## src/rtl/gshare_predictor_x_if.sv

```systemverilog
// Fetch/execute-side bundle for gshare_predictor_x.
// Handshake: a request transfers on a clock edge where pred_valid && pred_ready;
// its response appears with resp_valid high for exactly one cycle on the next
// cycle and cannot be stalled. upd_valid is a one-cycle strobe with no ready:
// the predictor takes one resolved branch per cycle and ignores strobes while
// the table is being cleared. dbg_state mirrors the predictor's FSM
// (0 = clearing the table, 1 = running).
interface gshare_predictor_x_if #(
    parameter int INDEX_WIDTH = 10,
    parameter int HIST_LEN    = 10
);
    logic                   pred_valid;
    logic [31:0]            pred_pc;
    logic                   pred_ready;
    logic                   resp_valid;
    logic                   resp_taken;
    logic [INDEX_WIDTH-1:0] resp_index;
    logic [HIST_LEN-1:0]    resp_ghr;
    logic                   upd_valid;
    logic [INDEX_WIDTH-1:0] upd_index;
    logic                   upd_taken;
    logic                   upd_mispredict;
    logic [HIST_LEN-1:0]    upd_ghr;
    logic                   dbg_state;

    // Fetch/execute side.
    modport master (
        output pred_valid, pred_pc,
        input  pred_ready,
        input  resp_valid, resp_taken, resp_index, resp_ghr,
        output upd_valid, upd_index, upd_taken, upd_mispredict, upd_ghr,
        input  dbg_state
    );

    // Predictor side.
    modport slave (
        input  pred_valid, pred_pc,
        output pred_ready,
        output resp_valid, resp_taken, resp_index, resp_ghr,
        input  upd_valid, upd_index, upd_taken, upd_mispredict, upd_ghr,
        output dbg_state
    );
endinterface

```

## src/rtl/gshare_predictor_x.sv

```systemverilog
// gshare_predictor_x: parametrised bimodal/gshare direction predictor.
// - PHT of 2^INDEX_WIDTH saturating counters, cleared to weak-not-taken by a
//   power-up FSM (one entry per cycle) before requests are accepted.
// - Predict port: synchronous read, response one cycle after acceptance.
// - Update port: two-stage read-modify-write, one update per cycle, with
//   forwarding of the previous write when the same entry is hit back to back.
// - Speculative global history with restore from the checkpoint on mispredict.
// Optional build macro PRED_STATS_EN adds stat_updates / stat_mispredicts.
module gshare_predictor_x #(
    parameter int INDEX_WIDTH = 10,
    parameter int HIST_LEN    = 10,
    parameter int CTR_WIDTH   = 2,
    parameter int MODE        = 1
) (
    input  logic                 clk,
    input  logic                 rstn,
    gshare_predictor_x_if.slave  bp
`ifdef PRED_STATS_EN
    ,
    output logic [31:0]          stat_updates,
    output logic [31:0]          stat_mispredicts
`endif
);

    localparam int DEPTH = 1 << INDEX_WIDTH;
    localparam logic [CTR_WIDTH-1:0] CTR_MAX     = '1;
    localparam logic [CTR_WIDTH-1:0] CTR_WEAK_NT = CTR_WIDTH'((1 << (CTR_WIDTH - 1)) - 1);

    typedef enum logic {
        ST_INIT = 1'b0,
        ST_RUN  = 1'b1
    } state_t;

    // Shift one outcome into the young end of a history vector.
    function automatic logic [HIST_LEN-1:0] hist_shift(input logic [HIST_LEN-1:0] h,
                                                       input logic b);
        logic [HIST_LEN-1:0] r;
        r    = '0;
        r[0] = b;
        for (int i = 1; i < HIST_LEN; i++) begin
            r[i] = h[i-1];
        end
        return r;
    endfunction

    // Saturating increment/decrement of one counter.
    function automatic logic [CTR_WIDTH-1:0] sat_next(input logic [CTR_WIDTH-1:0] cur,
                                                      input logic up);
        logic [CTR_WIDTH-1:0] r;
        r = cur;
        if (up) begin
            if (cur != CTR_MAX) r = cur + CTR_WIDTH'(1);
        end else begin
            if (cur != '0) r = cur - CTR_WIDTH'(1);
        end
        return r;
    endfunction

    // FSM
    state_t                 r_state;
    state_t                 w_state_next;
    logic [INDEX_WIDTH-1:0] r_clr_ptr;
    logic [INDEX_WIDTH-1:0] w_clr_ptr_next;
    logic                   w_in_init;
    logic                   w_in_run;

    // Pattern history table and its read registers
    logic [CTR_WIDTH-1:0]   r_pht [DEPTH];
    logic [CTR_WIDTH-1:0]   r_rd_a;
    logic [CTR_WIDTH-1:0]   r_rd_b;

    // Prediction path
    logic [HIST_LEN-1:0]    r_ghr;
    logic [HIST_LEN-1:0]    w_ghr_next;
    logic [HIST_LEN-1:0]    w_ghr_eff;
    logic [INDEX_WIDTH-1:0] w_pc_idx;
    logic [INDEX_WIDTH-1:0] w_hist_idx;
    logic [INDEX_WIDTH-1:0] w_pred_idx;
    logic                   w_pred_accept;
    logic                   r_resp_valid;
    logic [INDEX_WIDTH-1:0] r_resp_index;
    logic [HIST_LEN-1:0]    r_resp_ghr;
    logic                   w_resp_taken;

    // Update pipeline
    logic                   w_upd_accept;
    logic                   r_u1_valid;
    logic [INDEX_WIDTH-1:0] r_u1_index;
    logic                   r_u1_taken;
    logic                   r_u2_valid;
    logic [INDEX_WIDTH-1:0] r_u2_index;
    logic [CTR_WIDTH-1:0]   r_u2_data;
    logic [CTR_WIDTH-1:0]   w_u1_cur;
    logic [CTR_WIDTH-1:0]   w_u1_new;

    // Port B write mux (table clear or update write-back)
    logic                   w_b_we;
    logic [INDEX_WIDTH-1:0] w_b_waddr;
    logic [CTR_WIDTH-1:0]   w_b_wdata;

    logic                   w_unused_pc;

    // State register: reset always restarts the table clear from entry 0.
    always_ff @(posedge clk) begin
        if (!rstn) begin
            r_state   <= ST_INIT;
            r_clr_ptr <= '0;
        end else begin
            r_state   <= w_state_next;
            r_clr_ptr <= w_clr_ptr_next;
        end
    end

    // Next state: sweep every entry once in INIT, then stay in RUN.
    always_comb begin
        w_state_next   = r_state;
        w_clr_ptr_next = r_clr_ptr;
        w_in_init      = 1'b0;
        w_in_run       = 1'b0;
        case (r_state)
            ST_INIT: begin
                w_in_init      = 1'b1;
                w_clr_ptr_next = r_clr_ptr + INDEX_WIDTH'(1);
                if (r_clr_ptr == '1) begin
                    w_state_next = ST_RUN;
                end
            end
            ST_RUN: begin
                w_in_run = 1'b1;
            end
            default: begin
                w_state_next = ST_INIT;
            end
        endcase
    end

    assign w_pred_accept = bp.pred_valid & w_in_run;
    assign w_upd_accept  = bp.upd_valid & w_in_run;
    assign w_resp_taken  = r_rd_a[CTR_WIDTH-1];
    assign w_pc_idx      = bp.pred_pc[INDEX_WIDTH+1:2];
    assign w_unused_pc   = ^{bp.pred_pc[31:INDEX_WIDTH+2], bp.pred_pc[1:0]};

    // Effective history includes the prediction currently being delivered.
    always_comb begin
        w_ghr_eff = r_resp_valid ? hist_shift(r_ghr, w_resp_taken) : r_ghr;
    end

    // History is left-aligned in the index; low bits stay zero when shorter.
    always_comb begin
        w_hist_idx = '0;
        for (int i = 0; i < HIST_LEN; i++) begin
            w_hist_idx[INDEX_WIDTH-HIST_LEN+i] = w_ghr_eff[i];
        end
        w_pred_idx = (MODE != 0) ? (w_pc_idx ^ w_hist_idx) : w_pc_idx;
    end

    // Speculative shift each delivered prediction; a mispredict restore wins.
    always_comb begin
        w_ghr_next = r_ghr;
        if (w_upd_accept && bp.upd_mispredict) begin
            w_ghr_next = hist_shift(bp.upd_ghr, bp.upd_taken);
        end else if (r_resp_valid) begin
            w_ghr_next = hist_shift(r_ghr, w_resp_taken);
        end
    end

    // Global history register.
    always_ff @(posedge clk) begin
        if (!rstn) begin
            r_ghr <= '0;
        end else begin
            r_ghr <= w_ghr_next;
        end
    end

    // Port A: prediction read, read-first against a same-cycle port B write.
    always_ff @(posedge clk) begin
        if (!rstn) begin
            r_rd_a <= '0;
        end else if (w_pred_accept) begin
            r_rd_a <= r_pht[w_pred_idx];
        end
    end

    // Response registers carried down the pipe for the later update.
    always_ff @(posedge clk) begin
        if (!rstn) begin
            r_resp_valid <= 1'b0;
            r_resp_index <= '0;
            r_resp_ghr   <= '0;
        end else begin
            r_resp_valid <= w_pred_accept;
            if (w_pred_accept) begin
                r_resp_index <= w_pred_idx;
                r_resp_ghr   <= w_ghr_eff;
            end
        end
    end

    // Port B read: first stage of the update read-modify-write.
    always_ff @(posedge clk) begin
        if (w_upd_accept) begin
            r_rd_b <= r_pht[bp.upd_index];
        end
    end

    // U1 stage control; reset drops anything in flight.
    always_ff @(posedge clk) begin
        if (!rstn) begin
            r_u1_valid <= 1'b0;
            r_u1_index <= '0;
            r_u1_taken <= 1'b0;
        end else begin
            r_u1_valid <= w_upd_accept;
            if (w_upd_accept) begin
                r_u1_index <= bp.upd_index;
                r_u1_taken <= bp.upd_taken;
            end
        end
    end

    // The RAM read in U1 raced the previous write to the same entry, so take
    // the value just written instead.
    always_comb begin
        w_u1_cur = r_rd_b;
        if (r_u2_valid && (r_u2_index == r_u1_index)) begin
            w_u1_cur = r_u2_data;
        end
        w_u1_new = sat_next(w_u1_cur, r_u1_taken);
    end

    // U2 stage holds the entry written by the update leaving U1.
    always_ff @(posedge clk) begin
        if (!rstn) begin
            r_u2_valid <= 1'b0;
            r_u2_index <= '0;
            r_u2_data  <= '0;
        end else begin
            r_u2_valid <= r_u1_valid;
            if (r_u1_valid) begin
                r_u2_index <= r_u1_index;
                r_u2_data  <= w_u1_new;
            end
        end
    end

    // Port B write source: table clear owns the port during INIT.
    always_comb begin
        w_b_we    = 1'b0;
        w_b_waddr = r_u1_index;
        w_b_wdata = w_u1_new;
        if (w_in_init) begin
            w_b_we    = rstn;
            w_b_waddr = r_clr_ptr;
            w_b_wdata = CTR_WEAK_NT;
        end else if (r_u1_valid) begin
            w_b_we = rstn;
        end
    end

    // PHT write port.
    always_ff @(posedge clk) begin
        if (w_b_we) begin
            r_pht[w_b_waddr] <= w_b_wdata;
        end
    end

`ifdef PRED_STATS_EN
    logic [31:0] r_stat_updates;
    logic [31:0] r_stat_mispredicts;

    // Resolved-branch and mispredict counters, wrapping on overflow.
    always_ff @(posedge clk) begin
        if (!rstn) begin
            r_stat_updates     <= '0;
            r_stat_mispredicts <= '0;
        end else if (w_upd_accept) begin
            r_stat_updates <= r_stat_updates + 32'd1;
            if (bp.upd_mispredict) begin
                r_stat_mispredicts <= r_stat_mispredicts + 32'd1;
            end
        end
    end

    assign stat_updates     = r_stat_updates;
    assign stat_mispredicts = r_stat_mispredicts;
`endif

    assign bp.pred_ready = w_in_run;
    assign bp.resp_valid = r_resp_valid;
    assign bp.resp_taken = w_resp_taken;
    assign bp.resp_index = r_resp_index;
    assign bp.resp_ghr   = r_resp_ghr;
    assign bp.dbg_state  = r_state;

endmodule

```

## src/flat_wrapper.sv

```systemverilog
// flat-port wrapper written by rule: the top's interface ports become plain ports
module gshare_predictor_x_flat 
#(
    parameter int INDEX_WIDTH = 10,
    parameter int HIST_LEN    = 10,
    parameter int CTR_WIDTH   = 2,
    parameter int MODE        = 1
)
  (clk, rstn, bp_pred_valid, bp_pred_pc, bp_pred_ready, bp_resp_valid, bp_resp_taken, bp_resp_index, bp_resp_ghr, bp_upd_valid, bp_upd_index, bp_upd_taken, bp_upd_mispredict, bp_upd_ghr, bp_dbg_state);
  gshare_predictor_x_if #(.INDEX_WIDTH(INDEX_WIDTH), .HIST_LEN(HIST_LEN)) bp_i ();
  input  logic clk;
  input  logic rstn;
  input wire logic [$bits(bp_i.pred_valid)-1:0] bp_pred_valid;
  input wire logic [$bits(bp_i.pred_pc)-1:0] bp_pred_pc;
  output wire logic [$bits(bp_i.pred_ready)-1:0] bp_pred_ready;
  output wire logic [$bits(bp_i.resp_valid)-1:0] bp_resp_valid;
  output wire logic [$bits(bp_i.resp_taken)-1:0] bp_resp_taken;
  output wire logic [$bits(bp_i.resp_index)-1:0] bp_resp_index;
  output wire logic [$bits(bp_i.resp_ghr)-1:0] bp_resp_ghr;
  input wire logic [$bits(bp_i.upd_valid)-1:0] bp_upd_valid;
  input wire logic [$bits(bp_i.upd_index)-1:0] bp_upd_index;
  input wire logic [$bits(bp_i.upd_taken)-1:0] bp_upd_taken;
  input wire logic [$bits(bp_i.upd_mispredict)-1:0] bp_upd_mispredict;
  input wire logic [$bits(bp_i.upd_ghr)-1:0] bp_upd_ghr;
  output wire logic [$bits(bp_i.dbg_state)-1:0] bp_dbg_state;
  assign bp_i.pred_valid = bp_pred_valid;
  assign bp_i.pred_pc = bp_pred_pc;
  assign bp_pred_ready = bp_i.pred_ready;
  assign bp_resp_valid = bp_i.resp_valid;
  assign bp_resp_taken = bp_i.resp_taken;
  assign bp_resp_index = bp_i.resp_index;
  assign bp_resp_ghr = bp_i.resp_ghr;
  assign bp_i.upd_valid = bp_upd_valid;
  assign bp_i.upd_index = bp_upd_index;
  assign bp_i.upd_taken = bp_upd_taken;
  assign bp_i.upd_mispredict = bp_upd_mispredict;
  assign bp_i.upd_ghr = bp_upd_ghr;
  assign bp_dbg_state = bp_i.dbg_state;
  gshare_predictor_x #(.INDEX_WIDTH(INDEX_WIDTH), .HIST_LEN(HIST_LEN), .CTR_WIDTH(CTR_WIDTH), .MODE(MODE)) u_core (.clk(clk), .rstn(rstn), .bp(bp_i));
endmodule
```

## config.mk

```make
export PLATFORM = ihp-sg13g2
export DESIGN_NAME = gshare_predictor_x_flat
export DESIGN_NICKNAME = d
export VERILOG_FILES = /design/src/rtl/gshare_predictor_x_if.sv /design/src/rtl/gshare_predictor_x.sv /design/src/flat_wrapper.sv
export SDC_FILE = /design/constraint.sdc
export NUM_CORES = 2
export LEC_CHECK = 0
export BUFFER_PORTS_ARGS = -buffer_cell sg13g2_buf_2
export CAP_MARGIN = 20
export CORE_ASPECT_RATIO = 0.5
export CORE_MARGIN = 20
export CORE_UTILIZATION = 56
export CTS_BUF_LIST = sg13g2_buf_4 sg13g2_buf_8
export CTS_CLUSTER_DIAMETER = 50
export CTS_CLUSTER_SIZE = 7
export DETAILED_ROUTE_END_ITERATION = 10
export HOLD_SLACK_MARGIN = 0.06
export PLACE_DENSITY = 0.8
export SLEW_MARGIN = 10
export SYNTH_ARGS = -nofsm -noshare
export SYNTH_HDL_FRONTEND = slang
export SYNTH_SLANG_ARGS = --single-unit
export TNS_END_PERCENT = 5
```

## constraint.sdc

```tcl
create_clock -name clk -period 4.77 [get_ports clk]
set_input_delay 0.954 -clock clk [delete_from_list [all_inputs] [get_ports clk]]
set_output_delay 0.954 -clock clk [all_outputs]
set_load 0.03 [all_outputs]
```

; ---- Yosys cells after proc, flatten, opt, wreduce, memory -nomap -nowiden
; Memory sizes are Yosys's and may differ from the RTL's. A register that Yosys moved wholly into a read port is not among the register bits.
; Index checks and enable logic that the tools add are counted.
; W data, S select, Z words.
[totals]
ram_bits = 2048
inputBits = 58
word_cells = 41
memories = 1
out_inout_bits = 24
register_bits = 67
[op_classes]
bitwise = 3
n_eq_ne = 3
n_mux = 15
n_addsub = 3
n_reduce_logical = 4
[mem_list]
columns = name, depth, word_bits, rd, rd_ports_with_merged_regs, wr, line
row1 = u_core.r_pht, 1024, 2, 2, 2, 1, gshare_predictor_x.sv:68  ; logic [CTR_WIDTH-1:0] r_pht [DEPTH];
[op_table]
columns = operator, n
row1 = $mux W10, 3
row2 = $add A10 B1 Y10 const B, 1
row3 = $eq A10 B10 Y1, 1
row4 = $eq A10 B10 Y1 const B, 1
row5 = $mux W2, 5
row6 = $xor A10 B10 Y10, 1
row7 = $mux W1, 7
row8 = $add A2 B1 Y2 const B, 1
row9 = $and A1 B1 Y1, 2
row10 = $logic_and A1 B1 Y1, 2
row11 = $ne A2 B2 Y1 const B, 1
row12 = $reduce_bool A2 Y1, 1
row13 = $sub A2 B1 Y2 const B, 1
row14 = $logic_not A1 Y1, 1

; ---- Longest topological paths before layout
[logic_depth]
depth_word = 7
ltp_mapped = 16
ltp_nobuf = 10

; ---- Worst setup path before layout
; Ideal clock, no wire load.
[synth_path]
path_kind = input-to-reg
startpoint = input port bp_upd_index[2]
endpoint = register u_core.r_rd_b[0], read port of u_core.r_pht
setup_ns = 0.122
t_arrival_ns = 2.509
cell_stages = 11
path_buffers = 4
t_required_ns = 4.648
slack_ns = 2.139
cell_sequence = buf_4 buf_4 buf_4 buf_4 mux4_1 mux4_1 mux2_1 mux4_1 mux4_1 a22oi_1 o21ai_1
[synth_lines]
columns = element, line
row1 = "start, declared", flat_wrapper.sv:21  ; input wire logic [$bits(bp_i.upd_index)-1:0] bp_upd_index;
row2 = "end, declared", gshare_predictor_x.sv:70  ; logic [CTR_WIDTH-1:0] r_rd_b;

; ---- Worst setup path in the final report
[layout_path]
startpoint = register u_core.r_resp_valid, in the netlist u_core.bp.resp_valid
endpoint = register u_core.r_rd_a[1], read port of u_core.r_pht
[layout_via]
elab_chain_len = 2
[layout_rtl]
columns = element, line
row1 = "start, declared", gshare_predictor_x.sv:80  ; logic r_resp_valid;
row2 = "start signal, assigned", gshare_predictor_x.sv:192  ; r_resp_valid <= w_pred_accept;
row3 = $mux W10, gshare_predictor_x.sv:145  ; w_ghr_eff = r_resp_valid ? hist_shift(r_ghr, w_resp_taken) : r_ghr;
row4 = $xor A10 B10 Y10, gshare_predictor_x.sv:154  ; w_pred_idx = (MODE != 0) ? (w_pc_idx ^ w_hist_idx) : w_pc_idx;
row5 = "end, declared", gshare_predictor_x.sv:69  ; logic [CTR_WIDTH-1:0] r_rd_a;
; Every way passes these cells.
; A chain may end at the register's enable or synchronous reset.

==> metrics <==
Post CTS Setup Buffer Count=0; core area=357000 µm²; max-cap violations=0; Setup CP Type=reg2reg; synth top area cells=dfrbpq_1, mux2_1, mux4_1; largest net degree at the start of global routing=9; via count=73100; CTS root buffer=buf_8; Synth Area per Inst=24.9 µm²; clk_skew=0.0196 ns; first-pass GRT wire length=673 mm; Skew-Pair Late Insertion Delay=0.51 ns; post-route setup TNS=0 ns; Yosys warning total=1; Mapped Cells=8130; CTS resizes=0; switch share=15.6%; die area=414000 µm²; initial antenna violation count=2; drt via density=6.69; initial core utilization=56.8%; most frequent cell after synthesis=mux2_1; final WL=480 mm; Post-synth top flop=dfrbpq_1; GRT overflow=0; P_leak=9.44 µW; H-tree levels=6; Port Buf Inserts=58; die span in x=890 µm; vias in the first global route=75700; Reg clk slew, reported paths=0.03 ns; synth cell count leaders=mux2_1, dfrbpq_1, nor2_1; Setup Viol. Count Final=0; DP Cell Count=10500; DRC=0; dpl hpwl=370 mm; total track usage=14.4%; I/O pin cnt=82; Worst-Margin Slew=1.17 ns; layout cell share with drive strength beyond 1=5.77%; drt wl/cell=43.9 µm; share of the synthesized area in the top cell type=51.2%; Flop pwr share=65.4%; Post-Layout Cell Count=10900; post-layout instance area=227000 µm²; Net Switching=5740 µW; Critical Path End Type=flip-flop; sequential fraction of the synthesis area=51.2%; Synth cell types=38; # nets final=10900; Worst Path Max Fanout=8; final-report max-slew violation count=0; Worst slew margin=53.2%; cell accounting for the most synthesized area=dfrbpq_1; fin crit period=3.83 ns; drt first pass iters=5; failing checks=fanout limit; combinational power share=4.9%; crit path DAT=4.17 ns; cell-internal power=31100 µW; PD cells=162 nW/µm²; Area after DPL=218000 µm²; Hold/Removal Path Class=reg2reg; # Taps=0; Final Hold Vio Count=0; Fmax=261 MHz; register bit total from synthesis=2118; Placer Congestion=0.531; Crit path required time=5.11 ns; netlist area before placement=203000 µm²; pre-CTS setup slack=0.702 ns; fin crit share=80.2%; CTS buffer count=378; P&R area growth vs syn=12.1%; # clock sinks=2118; Peak VDD IR=4.52 mV; Die Y-Extent=465 µm; TritonCTS clock tree=done; status=complete, but fails checks; max-fanout violation count=3; Hold Buf Count CTS=0; FP Rows=111; RSZ-0062 raised after global routing=no; DRT iter0 DRCs=4774; crit start category=flip-flop; fin worst setup slack=0.945 ns; Routed Antenna Nets=0; clock share of power=29.7%; Max clock buf depth=4
==> power by group through the flow <==
stage / registers (µW) / clock network, µW / logic (µW)
after global routing: 24000 / 11500 / 1880
final: 24100 / 10900 / 1810
after detailed placement: 24300 / 0 / 1750
after floorplan: 24300 / 0 / 1380
after CTS: 24100 / 10800 / 1750
after global placement: 24300 / 0 / 1740
==> cells by family after synthesis <==
group | share of synthesized area (%)
AOI/OAI and AO/OA | 1.35
xor gates and xnor gates | 0.366
buffers and inverters | 4.77
DFF | 51.2
muxes | 35.6
other | 0.00358
and+or+nand+nor | 6.64
==> critical path, cell delays in order, from the launching register on <==
cell,delay (ns)
dfrbpq_1,0.26
buf_1,0.21
mux2_2,0.26
xnor2_1,0.36
buf_2,0.28
a221oi_1,0.68
buf_1,0.46
nor2b_1,0.20
nor4_2,0.06
nand3_1,0.07
a21o_1,0.10
nand4_1,0.13
a221oi_1,0.44
a221oi_1,0.16
==> routing by layer <==
| metal | vias up | GRT usage [%] | wire length (µm) |
|---|---|---|---|
| Metal3 | 2585 | 25.4 | 230000 |
| Metal4 | 147 | 1.08 | 24400 |
| Metal1 | 35700 | - | - |
| Metal5 | - | 0.390 | 4770 |
| Metal2 | 34700 | 31.2 | 220000 |
==> worst paths after layout <==
path / cells past startpoint / endpoint / start / slack, ns
max: 13 / u_core.r_rd_a[1] / u_core.bp.resp_valid / 0.94
min: 2 / u_core.bp.resp_index[4] / u_core.bp.resp_index[4] / 0.30
max reg2reg: 13 / u_core.r_rd_a[1] / u_core.bp.resp_valid / 0.94
min reg2reg: 2 / u_core.bp.resp_index[4] / u_core.bp.resp_index[4] / 0.30
==> sequential cells by signal, summed over array words and instances, names as in the netlist <==
register              cells
u_core.bp.dbg_state       1
u_core.bp.resp_ghr       10
u_core.bp.resp_index     10
u_core.bp.resp_valid      1
u_core.r_clr_ptr         10
u_core.r_ghr             10
u_core.r_pht           2048
u_core.r_rd_a             1
u_core.r_rd_b             2
u_core.r_u1_index        10
u_core.r_u1_taken         1
u_core.r_u1_valid         1
u_core.r_u2_data          2
u_core.r_u2_index        10
u_core.r_u2_valid         1
==> final cells by class <==
class | instances | area (µm²)
clock inverter | 9 | 52.6
multi-input combinational | 5056 | 89100
timing repair buffer | 1180 | 9260
fill | 16000 | 130000
antenna | 13 | 70.8
sequential | 2118 | 104000
tie | 2118 | 15400
inverter | 34 | 185
clock buffer | 395 | 9320
==> layout by cell type, fill, tap and decap left out, types with 104 or more instances in the layout <==
| cell | instances |
|---|---|
| buf_1 | 970 |
| buf_8 | 407 |
| tiehi | 2118 |
| a21oi_1 | 104 |
| buf_2 | 173 |
| mux4_1 | 879 |
| nor2_1 | 1052 |
| dfrbpq_1 | 2118 |
| nand2_1 | 253 |
| mux2_1 | 2130 |
==> through the flow <==
stage | hold WS, ns | utilization (%) | power (µW)
global route | 0.317 | 63.7 | 37400
floorplan | 0.285 | - | 25700
CTS | 0.298 | 63.7 | 36600
detailed placement | 0.290 | 61.0 | 26000
global placement | 0.287 | 61.0 | 26000
finish | 0.296 | 63.7 | 36800
Note: power is estimated with default switching activity, not from simulation.
